File: config.mk
export PLATFORM = ihp-sg13g2
export DESIGN_NAME = bin_to_bcd_seq
export DESIGN_NICKNAME = d
export VERILOG_FILES = /design/src/rtl/bcd_pkg.sv /design/src/rtl/bcd_digit_adj.sv /design/src/rtl/bin_to_bcd_seq.sv
export SDC_FILE = /design/constraint.sdc
export NUM_CORES = 1
export LEC_CHECK = 0
export ABC_AREA = 0
export BUFFER_PORTS_ARGS = -buffer_cell sg13g2_buf_4
export CAP_MARGIN = 5
export CORE_MARGIN = 20
export CORE_UTILIZATION = 45
export CTS_BUF_LIST = sg13g2_buf_16
export DETAILED_ROUTE_END_ITERATION = 6
export PLACE_DENSITY = 0.64
export SLEW_MARGIN = 10
export SYNTH_ARGS = -nofsm -noshare
export SYNTH_HDL_FRONTEND = slang
export SYNTH_SLANG_ARGS = --single-unit
export TNS_END_PERCENT = 100
File: constraint.sdc
create_clock -name clk_in -period 1.1 [get_ports clk_in]
set_input_delay 0.22 -clock clk_in [delete_from_list [all_inputs] [get_ports clk_in]]
set_output_delay 0.22 -clock clk_in [all_outputs]
set_load 0.02 [all_outputs]
File: src/rtl/bcd_pkg.sv
// rtl/bcd_pkg.sv - shared types and elaboration-time helpers for the BCD converter
// Contents: state_t (IDLE/SHIFT), bcd_digit_t, pow10() and lz_mask().
package bcd_pkg;

    typedef enum logic {IDLE, SHIFT} state_t;

    typedef logic [3:0] bcd_digit_t;

    localparam int MAX_DIGITS = 10;

    // 10^n in 64 bits; the loop bound is fixed so it stays a constant function.
    function automatic logic [63:0] pow10(input int n);
        logic [63:0] r;
        r = 64'd1;
        for (int k = 0; k < MAX_DIGITS; k++) begin
            if (k < n) r = r * 64'd10;
        end
        return r;
    endfunction

    // Leading-zero blank mask over the lowest n digits. Bit i is set when
    // digits i..n-1 are all zero. Bit 0 is always clear so zero shows "0".
    function automatic logic [MAX_DIGITS-1:0] lz_mask(input logic [4*MAX_DIGITS-1:0] bcd,
                                                      input int n);
        logic [MAX_DIGITS-1:0] m;
        logic                  zero;
        m    = '0;
        zero = 1'b1;
        for (int i = MAX_DIGITS - 1; i >= 1; i--) begin
            if (i < n) begin
                zero = zero && (bcd[4*i +: 4] == 4'd0);
                m[i] = zero;
            end
        end
        return m;
    endfunction

endpackage

File: src/rtl/bcd_digit_adj.sv
// rtl/bcd_digit_adj.sv - double-dabble digit correction (add 3 when digit >= 5)
// Ports: digit (4-bit BCD digit in), adjusted (corrected digit out).
module bcd_digit_adj
    import bcd_pkg::*;
(
    input  bcd_digit_t digit,
    output bcd_digit_t adjusted
);

    assign adjusted = (digit >= 4'd5) ? digit + 4'd3 : digit;

endmodule

File: src/rtl/bin_to_bcd_seq.sv
// rtl/bin_to_bcd_seq.sv - iterative binary-to-BCD converter, one input bit per clock
// Ports: clk_in, rst_n_in (sync active-low); bin_in/valid_in/ready_out request side;
//        dec_out, blank_out, overflow_out qualified by the one-cycle valid_out pulse.
module bin_to_bcd_seq
    import bcd_pkg::*;
#(
    parameter int BIN_WIDTH = 16,
    parameter int DIGITS    = 5
) (
    input  logic                  clk_in,
    input  logic                  rst_n_in,
    input  logic [BIN_WIDTH-1:0]  bin_in,
    input  logic                  valid_in,
    output logic                  ready_out,
    output logic [4*DIGITS-1:0]   dec_out,
    output logic [DIGITS-1:0]     blank_out,
    output logic                  overflow_out,
    output logic                  valid_out
);

    localparam int                 SW        = 4 * DIGITS;
    localparam int                 CW        = $clog2(BIN_WIDTH + 1);
    localparam logic [63:0]        DEC_MAX   = pow10(DIGITS) - 64'd1;
    localparam logic [DIGITS-1:0]  BLANK_RST = {DIGITS{1'b1}} << 1;
    localparam logic [SW-1:0]      NINES     = {DIGITS{4'h9}};

    state_t                state_q, state_d;
    logic [BIN_WIDTH-1:0]  shreg_q, shreg_d;
    logic [SW-1:0]         scratch_q, scratch_d;
    logic [CW-1:0]         cnt_q, cnt_d;
    logic                  ovf_q, ovf_d;
    logic [SW-1:0]         dec_d;
    logic [DIGITS-1:0]     blank_d;
    logic                  overflow_d;
    logic                  valid_d;
    logic [SW-1:0]         adj;

    for (genvar g = 0; g < DIGITS; g++) begin : g_adj
        bcd_digit_adj u_adj (
            .digit    (scratch_q[4*g +: 4]),
            .adjusted (adj[4*g +: 4])
        );
    end

    assign ready_out = (state_q == IDLE);

    always_comb begin
        state_d    = state_q;
        shreg_d    = shreg_q;
        scratch_d  = scratch_q;
        cnt_d      = cnt_q;
        ovf_d      = ovf_q;
        dec_d      = dec_out;
        blank_d    = blank_out;
        overflow_d = overflow_out;
        valid_d    = 1'b0;
        case (state_q)
            IDLE: begin
                if (valid_in) begin
                    shreg_d   = bin_in;
                    scratch_d = '0;
                    cnt_d     = CW'(BIN_WIDTH);
                    ovf_d     = (64'(bin_in) > DEC_MAX);
                    state_d   = SHIFT;
                end
            end
            SHIFT: begin
                // Bits carried out of the top digit are dropped; overflow is
                // already known from the accept-time compare.
                {scratch_d, shreg_d} = {adj, shreg_q} << 1;
                cnt_d = cnt_q - CW'(1);
                if (cnt_q == CW'(1)) begin
                    state_d    = IDLE;
                    valid_d    = 1'b1;
                    overflow_d = ovf_q;
                    dec_d      = ovf_q ? NINES : scratch_d;
                    blank_d    = ovf_q ? '0
                                       : DIGITS'(lz_mask((4*MAX_DIGITS)'(scratch_d), DIGITS));
                end
            end
            default: state_d = IDLE;
        endcase
    end

    always_ff @(posedge clk_in) begin
        if (!rst_n_in) begin
            state_q      <= IDLE;
            shreg_q      <= '0;
            scratch_q    <= '0;
            cnt_q        <= '0;
            ovf_q        <= 1'b0;
            dec_out      <= '0;
            blank_out    <= BLANK_RST;
            overflow_out <= 1'b0;
            valid_out    <= 1'b0;
        end else begin
            state_q      <= state_d;
            shreg_q      <= shreg_d;
            scratch_q    <= scratch_d;
            cnt_q        <= cnt_d;
            ovf_q        <= ovf_d;
            dec_out      <= dec_d;
            blank_out    <= blank_d;
            overflow_out <= overflow_d;
            valid_out    <= valid_d;
        end
    end

endmodule

==> impl_metrics.yaml, run 1 <==
synth:
  synthFlopType: "dfrbpq_1"
  synth_cells: 407
  yosysWarnings: 1
  yosysSeqAreaShare_pct: 49.9
  ys_ff_latch: 67
  synthDistinctLibCells: 31
  syn_area_um2: 6570
  syn-mean-instance-area_um2: 16.1
routing:
  via_per_inst: 5.48
  vias: 3141
  wl_per_cell_um: 20.9
  dr_wl_metal4_um: 174
  wl_metal3_um: 5550
  drt_iter0_markers: 166
  firstDrtPassIters: 4
  final_antenna_net_count: 0
  drt-metal2-wl_um: 6280
  drc: 0
  routed_wirelength_um: 12000
pwr:
  leakagePower_nw: 390
  p_int_mw: 5.82
  p_sw_share_pct: 16.2
  clkPwrFrac_pct: 45.2
  p_comb_share_pct: 5.7
  total_power_mw: 6.95
  peakVddDrop_v: 0.0144
  switching_power_mw: 1.13
  seq_power_share_pct: 49.1
  p_per_area_nw_per_um2: 786
sta:
  skew_ns: 0.00752
  drv_fanout: 1
  timing.fmax_ghz: 0.948
  period_needed_ns: 1.06
  setup_violations: 0
  holdWs_ns: 0.178
  worst_pin_slew_ns: 0.353
  slew_headroom_pct: 85.9
  slew_violations: 0
  final_min_period_over_clock_period_pct: 95.9
  final-hold-violation-count: 0
  fin_tns_setup_ns: 0
  rsz0062_at_grt: "yes"
hold_path:
  hp-class: "input port to flip-flop"
placed_design:
  port_buffers: 44
  place_area_um2: 7940
  routabilityCongestion: 0.496
  hpwl_um: 9080
  placed_cells: 540
global_route:
  grt_max_degree: 17
  grt_pass1_vias: 3314
  grt_pass1_wl_um: 20100
  grt-ovfl-total: 0
  antenna_found_initial: 0
  grt_use_total_pct: 6.75
clocking:
  htree_levels: 4
  numCtsBuffers: 17
  cts_num_sinks: 67
  root_buffer: "buf_16"
  cts_tree: "done"
  clockBufferDepth: 2
  clk_pin_slew_ns: 0.02
  clk_latency_ns: 0.21
finish:
  fillers: 722
  n_antenna_cell: 0
  final_nets: 581
  final_area_um2: 8850
  final_cell_mix: "dfrbpq_1 (67), tiehi (67), a21oi_1 (56)"
  area_growth_pct: 34.6
  final_cells: 573
  drive_gt1_share_pct: 19.2
flow_run:
  maxCapViolCount: 0
floorplanning:
  ioPinCount: 47
  die_x_um: 161
  core-area_um2: 14100
  die_height_um: 161
  dieArea_um2: 25900
  initial_utilization_pct: 46.5
  rows: 31
  tap_cells: 0
critical_path:
  cp.required_ns: 1.18
  crit_arrival_ns: 1.14
  crit_type: "flip-flop to flip-flop"
  worst_setup_path_start_kind: "flip-flop"
  slowest_stage: "or4_1"
  cpPeakStageDelay_ns: 0.22
  cpLargestDelayFamily: "simple AND/OR/NAND/NOR gates"
  rrSetupSlack_ns: 0.04
  cp_max_fo: 4
  worstPathCellList: "or4_1 -> a221oi_1 -> buf_2 -> nand3b_1 -> o21ai_1"
  end_kind: "flip-flop"
  path_buf_inv: 1
status:
  run_status: "finished with violations"
  violations: "max-fanout violations"
-- power by group through the flow --
stage	clock, mW	sequential (mW)	combinational [mW]
after CTS	3.19	3.41	0.391
after global routing	3.30	3.42	0.437
after global placement	0	3.43	0.385
final	3.14	3.41	0.395
after floorplan	0	3.44	0.222
after detailed placement	0	3.44	0.388
-- synthesized netlist by cell type (all sizes together), types with 2 or more instances --
master	instances	area share, %
dfrbpq	67	50
a21oi	56	7.7
nand2	46	5.2
nor3	43	7.2
nor2	41	5.1
buf	30	3.9
mux2	23	6.4
o21ai	23	3.2
inv	18	1.5
nand3	14	1.9
and2	12	1.7
or2	7	0.97
a21o	6	1.2
xnor2	5	1.1
or3	3	0.58
nand2b	2	0.36
nand3b	2	0.39
nor4	2	0.50
or4	2	0.44
-- path summary, 6_finish.rpt --
check / to / from / cells past startpoint
max: blank_out[1]$_SDFFE_PN1P_ / scratch_q[16]$_SDFFE_PN0P_ / 5
min: dec_out[12]$_SDFFE_PN0P_ / rst_n_in / 3
max reg2reg: blank_out[1]$_SDFFE_PN1P_ / scratch_q[16]$_SDFFE_PN0P_ / 5
min reg2reg: shreg_q[10]$_SDFFE_PN0P_ / shreg_q[9]$_SDFFE_PN0P_ / 2
-- flip-flops by register name, summed over array words and instances (netlist names) --
signal / count
scratch_q: 20
valid_out: 1
shreg_q: 16
state_q: 1
cnt_q: 5
dec_out: 20
blank_out: 4
-- per-stage QoR --
step | utilization, % | worst slack (ns)
after floorplan | - | 0.0940
after global placement | 56.2 | 0.0299
after detailed placement | 56.2 | 0.0293
after CTS | 62.2 | 0.0197
after global routing | 62.7 | -0.0389
final | 62.7 | 0.0447
-- layout make-up --
cell class | count | area [um^2] | area share [%]
Multi-Input combinational cell | 290 | 2950 | 33.4
Tie cell | 69 | 501 | 5.66
Inverter | 18 | 99.8 | 1.13
Clock buffer | 17 | 771 | 8.72
Clock inverter | 13 | 70.8 | 0.800
Sequential cell | 67 | 3280 | 37.1
Timing Repair Buffer | 99 | 1170 | 13.2
-- routing by layer --
metal	part of all wire, %	track usage [%]
Metal3	46	10.9
Metal5	0	0
Metal4	1.4	0
Metal2	52	16.8
-- tightest hold or removal path, delay by kind of cell --
kind | cells | cell delay (ns)
AND/OR/NAND/NOR | 1 | 0.03
AO/OA/AOI/OAI | 1 | 0.04
buffers and inverters | 1 | 0.07
-- cells by family (layout without fill, tap and decap cells) --
| kind of cell | after synthesis | count (layout) | share of synthesized area (%) |
|---|---|---|---|
| flip-flops | 67 | 67 | 49.9 |
| AND/OR/NAND/NOR | 176 | 176 | 24.7 |
| AO/OA/AOI/OAI | 86 | 86 | 12.3 |
| other | 2 | 69 | 0.221 |
| XOR/XNOR | 5 | 5 | 1.10 |
| buffers and inverters | 48 | 147 | 5.44 |
| multiplexers | 23 | 23 | 6.35 |
-- timing repair --
action / 4_1_cts / 5_1_grt
setup buffers: 0 / 3
hold buffers: 0 / 0
gates resized for setup: 0 / 9
setup endpoints to repair: 0 / 12
Note: power is estimated with default switching activity, not from simulation.
==> run 2, diff against run 1 <==
Settings changed: GPL_TIMING_DRIVEN set to 0.
Clock period 1.1 ns to 1 ns, I/O delays scaled along.
==> impl_metrics.yaml, run 2 (synthesized netlist as in run 1, its figures left out) <==
sta:
  final_min_period_over_clock_period_pct: 109
  setup_ws_ns: -0.0912
  slew_violations: 0
  rsz0062_at_grt: "yes"
  holdWs_ns: 0.153
  setup_violations: 24
  final-hold-violation-count: 0
  period_needed_ns: 1.09
  fin_tns_setup_ns: -1.06
  skew_ns: 0.00767
  worst_pin_slew_ns: 0.235
  timing.fmax_ghz: 0.916
  slew_headroom_pct: 90.6
  drv_fanout: 1
routing:
  routed_wirelength_um: 15100
  drt_iter0_markers: 206
  wl_per_cell_um: 24.7
  drc: 0
  via_per_inst: 5.63
  firstDrtPassIters: 4
  final_antenna_net_count: 0
  vias: 3432
clocking:
  cts_tree: "done"
  htree_levels: 4
  numCtsBuffers: 17
  clk_latency_ns: 0.21
  clockBufferDepth: 2
  cts_num_sinks: 67
  root_buffer: "buf_16"
  clk_pin_slew_ns: 0.02
critical_path:
  crit_type: "flip-flop to flip-flop"
  worst_setup_path_start_kind: "flip-flop"
  slowest_stage: "dfrbpq_2"
  end_kind: "flip-flop"
  cp_max_fo: 8
  worstPathCellList: "nand2b_2 -> or4_1 -> buf_8 -> buf_16 -> buf_16 -> nor3_2 -> nor3_2"
  cp.required_ns: 1.08
  crit_arrival_ns: 1.18
  cpPeakStageDelay_ns: 0.22
hold_path:
  hp-class: "input port to flip-flop"
finish:
  drive_gt1_share_pct: 26.9
  final_common_cell: "tiehi"
  register_area_um2: 3300
  multiInputGateArea_um2: 3040
  top_regs: "dec_out x20, scratch_q x20, shreg_q x16"
  final_nets: 618
  n_antenna_cell: 0
  area_growth_pct: 49.9
  final_area_um2: 9850
  final_cell_mix: "tiehi (67), dfrbpq_1 (57), a21oi_1 (49)"
  fillers: 635
global_route:
  grt-ovfl-total: 0
  grt_use_total_pct: 7.90
  antenna_found_initial: 0
  grt_pass1_wl_um: 23000
  grt_pass1_vias: 3476
  grt_max_degree: 17
status:
  run_status: "finished with violations"
  violations: "max-fanout violations, negative setup slack"
floorplanning:
  die_x_um: 161
  core-area_um2: 14100
  die_height_um: 161
  initial_utilization_pct: 46.5
  tap_cells: 0
  ioPinCount: 47
  dieArea_um2: 25900
  rows: 31
pwr:
  p_int_mw: 6.52
  peakVddDrop_v: 0.00812
  seq_power_share_pct: 48.0
  switching_power_mw: 1.31
  p_per_area_nw_per_um2: 795
  total_power_mw: 7.83
  p_sw_share_pct: 16.7
  clkPwrFrac_pct: 44.2
  p_comb_share_pct: 7.8
  leakagePower_nw: 359
placed_design:
  place_area_um2: 7890
  port_buffers: 43
  routabilityCongestion: 0.496
  hpwl_um: 10500
  dpl_worst_slack_ns: -0.512
flow_run:
  maxCapViolCount: 0
run 2: changes by cell type in the layout (fill, tap and decap cells not counted), sizes merged:
cell  delta
buf     +37
run 2: worst max-delay path, delay by kind of cell, from the launching register on:
kind | cells | cell delay, ns
simple gates | 4 | 0.48
buf+inv | 3 | 0.27
flops | 1 | 0.22
run 2: worst paths after layout:
check	start	end	slack, ns	depth (start not counted)
setup / recovery	state_q$_SDFF_PN0_	dec_out[14]$_SDFFE_PN0P_	-0.09	7
hold / removal	rst_n_in	scratch_q[12]$_SDFFE_PN0P_	0.15	2
setup reg to reg	state_q$_SDFF_PN0_	dec_out[14]$_SDFFE_PN0P_	-0.09	7
hold reg to reg	shreg_q[9]$_SDFFE_PN0P_	shreg_q[10]$_SDFFE_PN0P_	0.29	2
run 2: final cells by class:
class	instances	area share, %
Sequential cell	67	33.5
Multi-Input combinational cell	290	30.8
Timing Repair Buffer	109	16.4
Clock buffer	17	7.83
Tie cell	69	5.08
Buffer	27	4.64
Inverter	18	1.05
Clock inverter	13	0.718
run 2: through the flow:
stage,utilization [%],instances
final,69.8,610
after global routing,69.8,610
after CTS,67.0,597
after detailed placement,55.9,546
after global placement,54.4,517
after floorplan,-,474
run 2: per-layer routing:
layer	track usage, %	routed length [um]	up-vias
Metal3	12.6	6630	127
Metal4	0	777	0
Metal2	19.8	7660	1539
Metal1	-	-	1766
Metal5	0	0	-
run 2: repair_timing:
action / CTS / global route
hold buffers: 0 / 0
setup buffers: 24 / 14
hold endpoints to repair: 0 / 0
cloned: 0 / 0
setup endpoints to repair: 59 / 54
resized for setup: 82 / 38
pin swaps: 19 / 15
run 2: power by group through the flow:
stage	Clock (mW)	Combinational [mW]	Sequential, mW
after CTS	3.51	0.522	3.76
after detailed placement	0	0.427	3.79
after floorplan	0	0.244	3.79
after global placement	0	0.394	3.78
after global routing	3.61	0.652	3.77
final	3.46	0.608	3.76
==> run 3, diff against run 2 <==
Settings changed: SYNTH_HIERARCHICAL set to 1.
==> impl_metrics.yaml, run 3 <==
global_route:
  grt_max_degree: 17
  grt_pass1_wl_um: 20000
  antenna_found_initial: 0
  grt_pass1_vias: 2970
  grt-ovfl-total: 0
  grt_use_total_pct: 6.95
clocking:
  postCtsHoldBufs: 0
  clk_latency_ns: 0.21
  clockBufferDepth: 2
  cts_num_sinks: 67
  numCtsBuffers: 17
  root_buffer: "buf_16"
  cts_tree: "done"
  clk_pin_slew_ns: 0.02
  htree_levels: 4
sta:
  skew_ns: 0.0122
  period_needed_ns: 1.14
  final-hold-violation-count: 0
  slew_headroom_pct: 90.2
  final_min_period_over_clock_period_pct: 114
  setup_ws_ns: -0.139
  holdWs_ns: 0.227
  worst_pin_slew_ns: 0.247
  timing.fmax_ghz: 0.878
  drv_fanout: 1
  slew_violations: 0
  setup_violations: 21
  rsz0062_at_grt: "yes"
  fin_tns_setup_ns: -1.39
critical_path:
  cp.required_ns: 1.08
  crit_type: "flip-flop to flip-flop"
  cp_max_fo: 6
  worst_setup_path_start_kind: "flip-flop"
  cpPeakStageDelay_ns: 0.21
  crit_arrival_ns: 1.22
  end_kind: "flip-flop"
  path_buf_inv: 0
  cpLargestDelayFamily: "simple AND/OR/NAND/NOR gates"
  worstPathCellList: "nor2_1 -> mux2_2 -> nor4_2 -> nand3_1 -> or2_1 -> o21ai_1"
  slowest_stage: "mux2_2"
finish:
  final_nets: 565
  drive_gt1_share_pct: 23.2
  final_cell_mix: "tiehi (67), dfrbpq_1 (52), nand2_1 (50)"
  n_antenna_cell: 0
  final_area_um2: 9240
  top_regs: "dec_out x20, scratch_q x20, shreg_q x16"
  final_common_cell: "tiehi"
  area_growth_pct: 44.6
  fillers: 654
placed_design:
  port_buffers: 42
  place_area_um2: 7690
  hpwl_um: 9100
  routabilityCongestion: 0.504
floorplanning:
  die_height_um: 159
  tap_cells: 0
  rows: 30
  dieArea_um2: 25300
  ioPinCount: 47
  initial_utilization_pct: 47.4
  core-area_um2: 13500
  die_x_um: 159
pwr:
  leakagePower_nw: 337
  peakVddDrop_v: 0.0279
  p_per_area_nw_per_um2: 831
synth:
  syn-mean-instance-area_um2: 17.5
  yosysWarnings: 8
  syn_area_um2: 6390
  synth_cells: 366
routing:
  drt_iter0_markers: 211
  wl_per_cell_um: 22.6
  final_antenna_net_count: 0
  via_per_inst: 5.13
  routed_wirelength_um: 12600
  dr_wl_metal4_um: 211
  vias: 2860
  highest_layer: "Metal4"
  wl_metal3_um: 5220
  drc: 0
  drt-metal2-wl_um: 7130
  firstDrtPassIters: 4
status:
  violations: "max-fanout violations, negative setup slack"
  run_status: "finished with violations"
flow_run:
  maxCapViolCount: 0
hold_path:
  hp-class: "input port to flip-flop"
[run 3: repair_timing]
action	in CTS	in global routing
pin swaps	16	6
gates resized for setup	55	36
setup buffers	22	22
endpoints found under the setup margin	59	36
[run 3: through the flow]
stage,worst slack [ns],util [%],std cells,power (mW)
finish,-0.139,68.5,557,7.68
global route,-0.229,68.5,557,7.89
CTS,-0.157,67.1,547,7.69
detailed placement,-0.491,56.9,497,4.10
global placement,-0.200,55.8,475,4.07
floorplan,-0.0327,-,433,3.97
[run 3: metal layers]
layer	vias to the layer above	GRT usage, %
Metal1	1607	-
Metal2	1218	17.9
Metal3	35	10.8
Metal4	0	0
Metal5	-	0
[run 3: path summary, 6_finish.rpt]
check                                  start                   endpoint  slack, ns  cells past startpoint
hold reg to reg     shreg_q[13]$_SDFFE_PN0P_   shreg_q[14]$_SDFFE_PN0P_       0.29                      2
setup / recovery  scratch_q[13]$_SDFFE_PN0P_  blank_out[1]$_SDFFE_PN1P_      -0.14                      6
hold / removal                     bin_in[0]    shreg_q[0]$_SDFFE_PN0P_       0.23                      3
setup reg to reg  scratch_q[13]$_SDFFE_PN0P_  blank_out[1]$_SDFFE_PN1P_      -0.14                      6
[run 3: worst min-delay path: stages]
cell and delay [ns]:
buf_4 0.06, a21oi_1 0.09, nor3_1 0.05
[run 3: area by class of cell]
type | instances | area [um^2] | share of cell area, %
multi-input cells | 264 | 2920 | 31.6
plain buffers | 22 | 265 | 2.87
clock inverters | 13 | 70.8 | 0.766
tie cells | 69 | 501 | 5.42
clock buffers | 17 | 771 | 8.34
flip-flops and latches | 67 | 3310 | 35.8
repair buffers | 97 | 1340 | 14.5
inverters | 8 | 56.2 | 0.609
[run 3: where the power goes]
| group | switching (mW) | internal, mW |
|---|---|---|
| combinational | 0.222 | 0.257 |
| clock | 0.991 | 2.49 |
| sequential | 0.0268 | 3.69 |
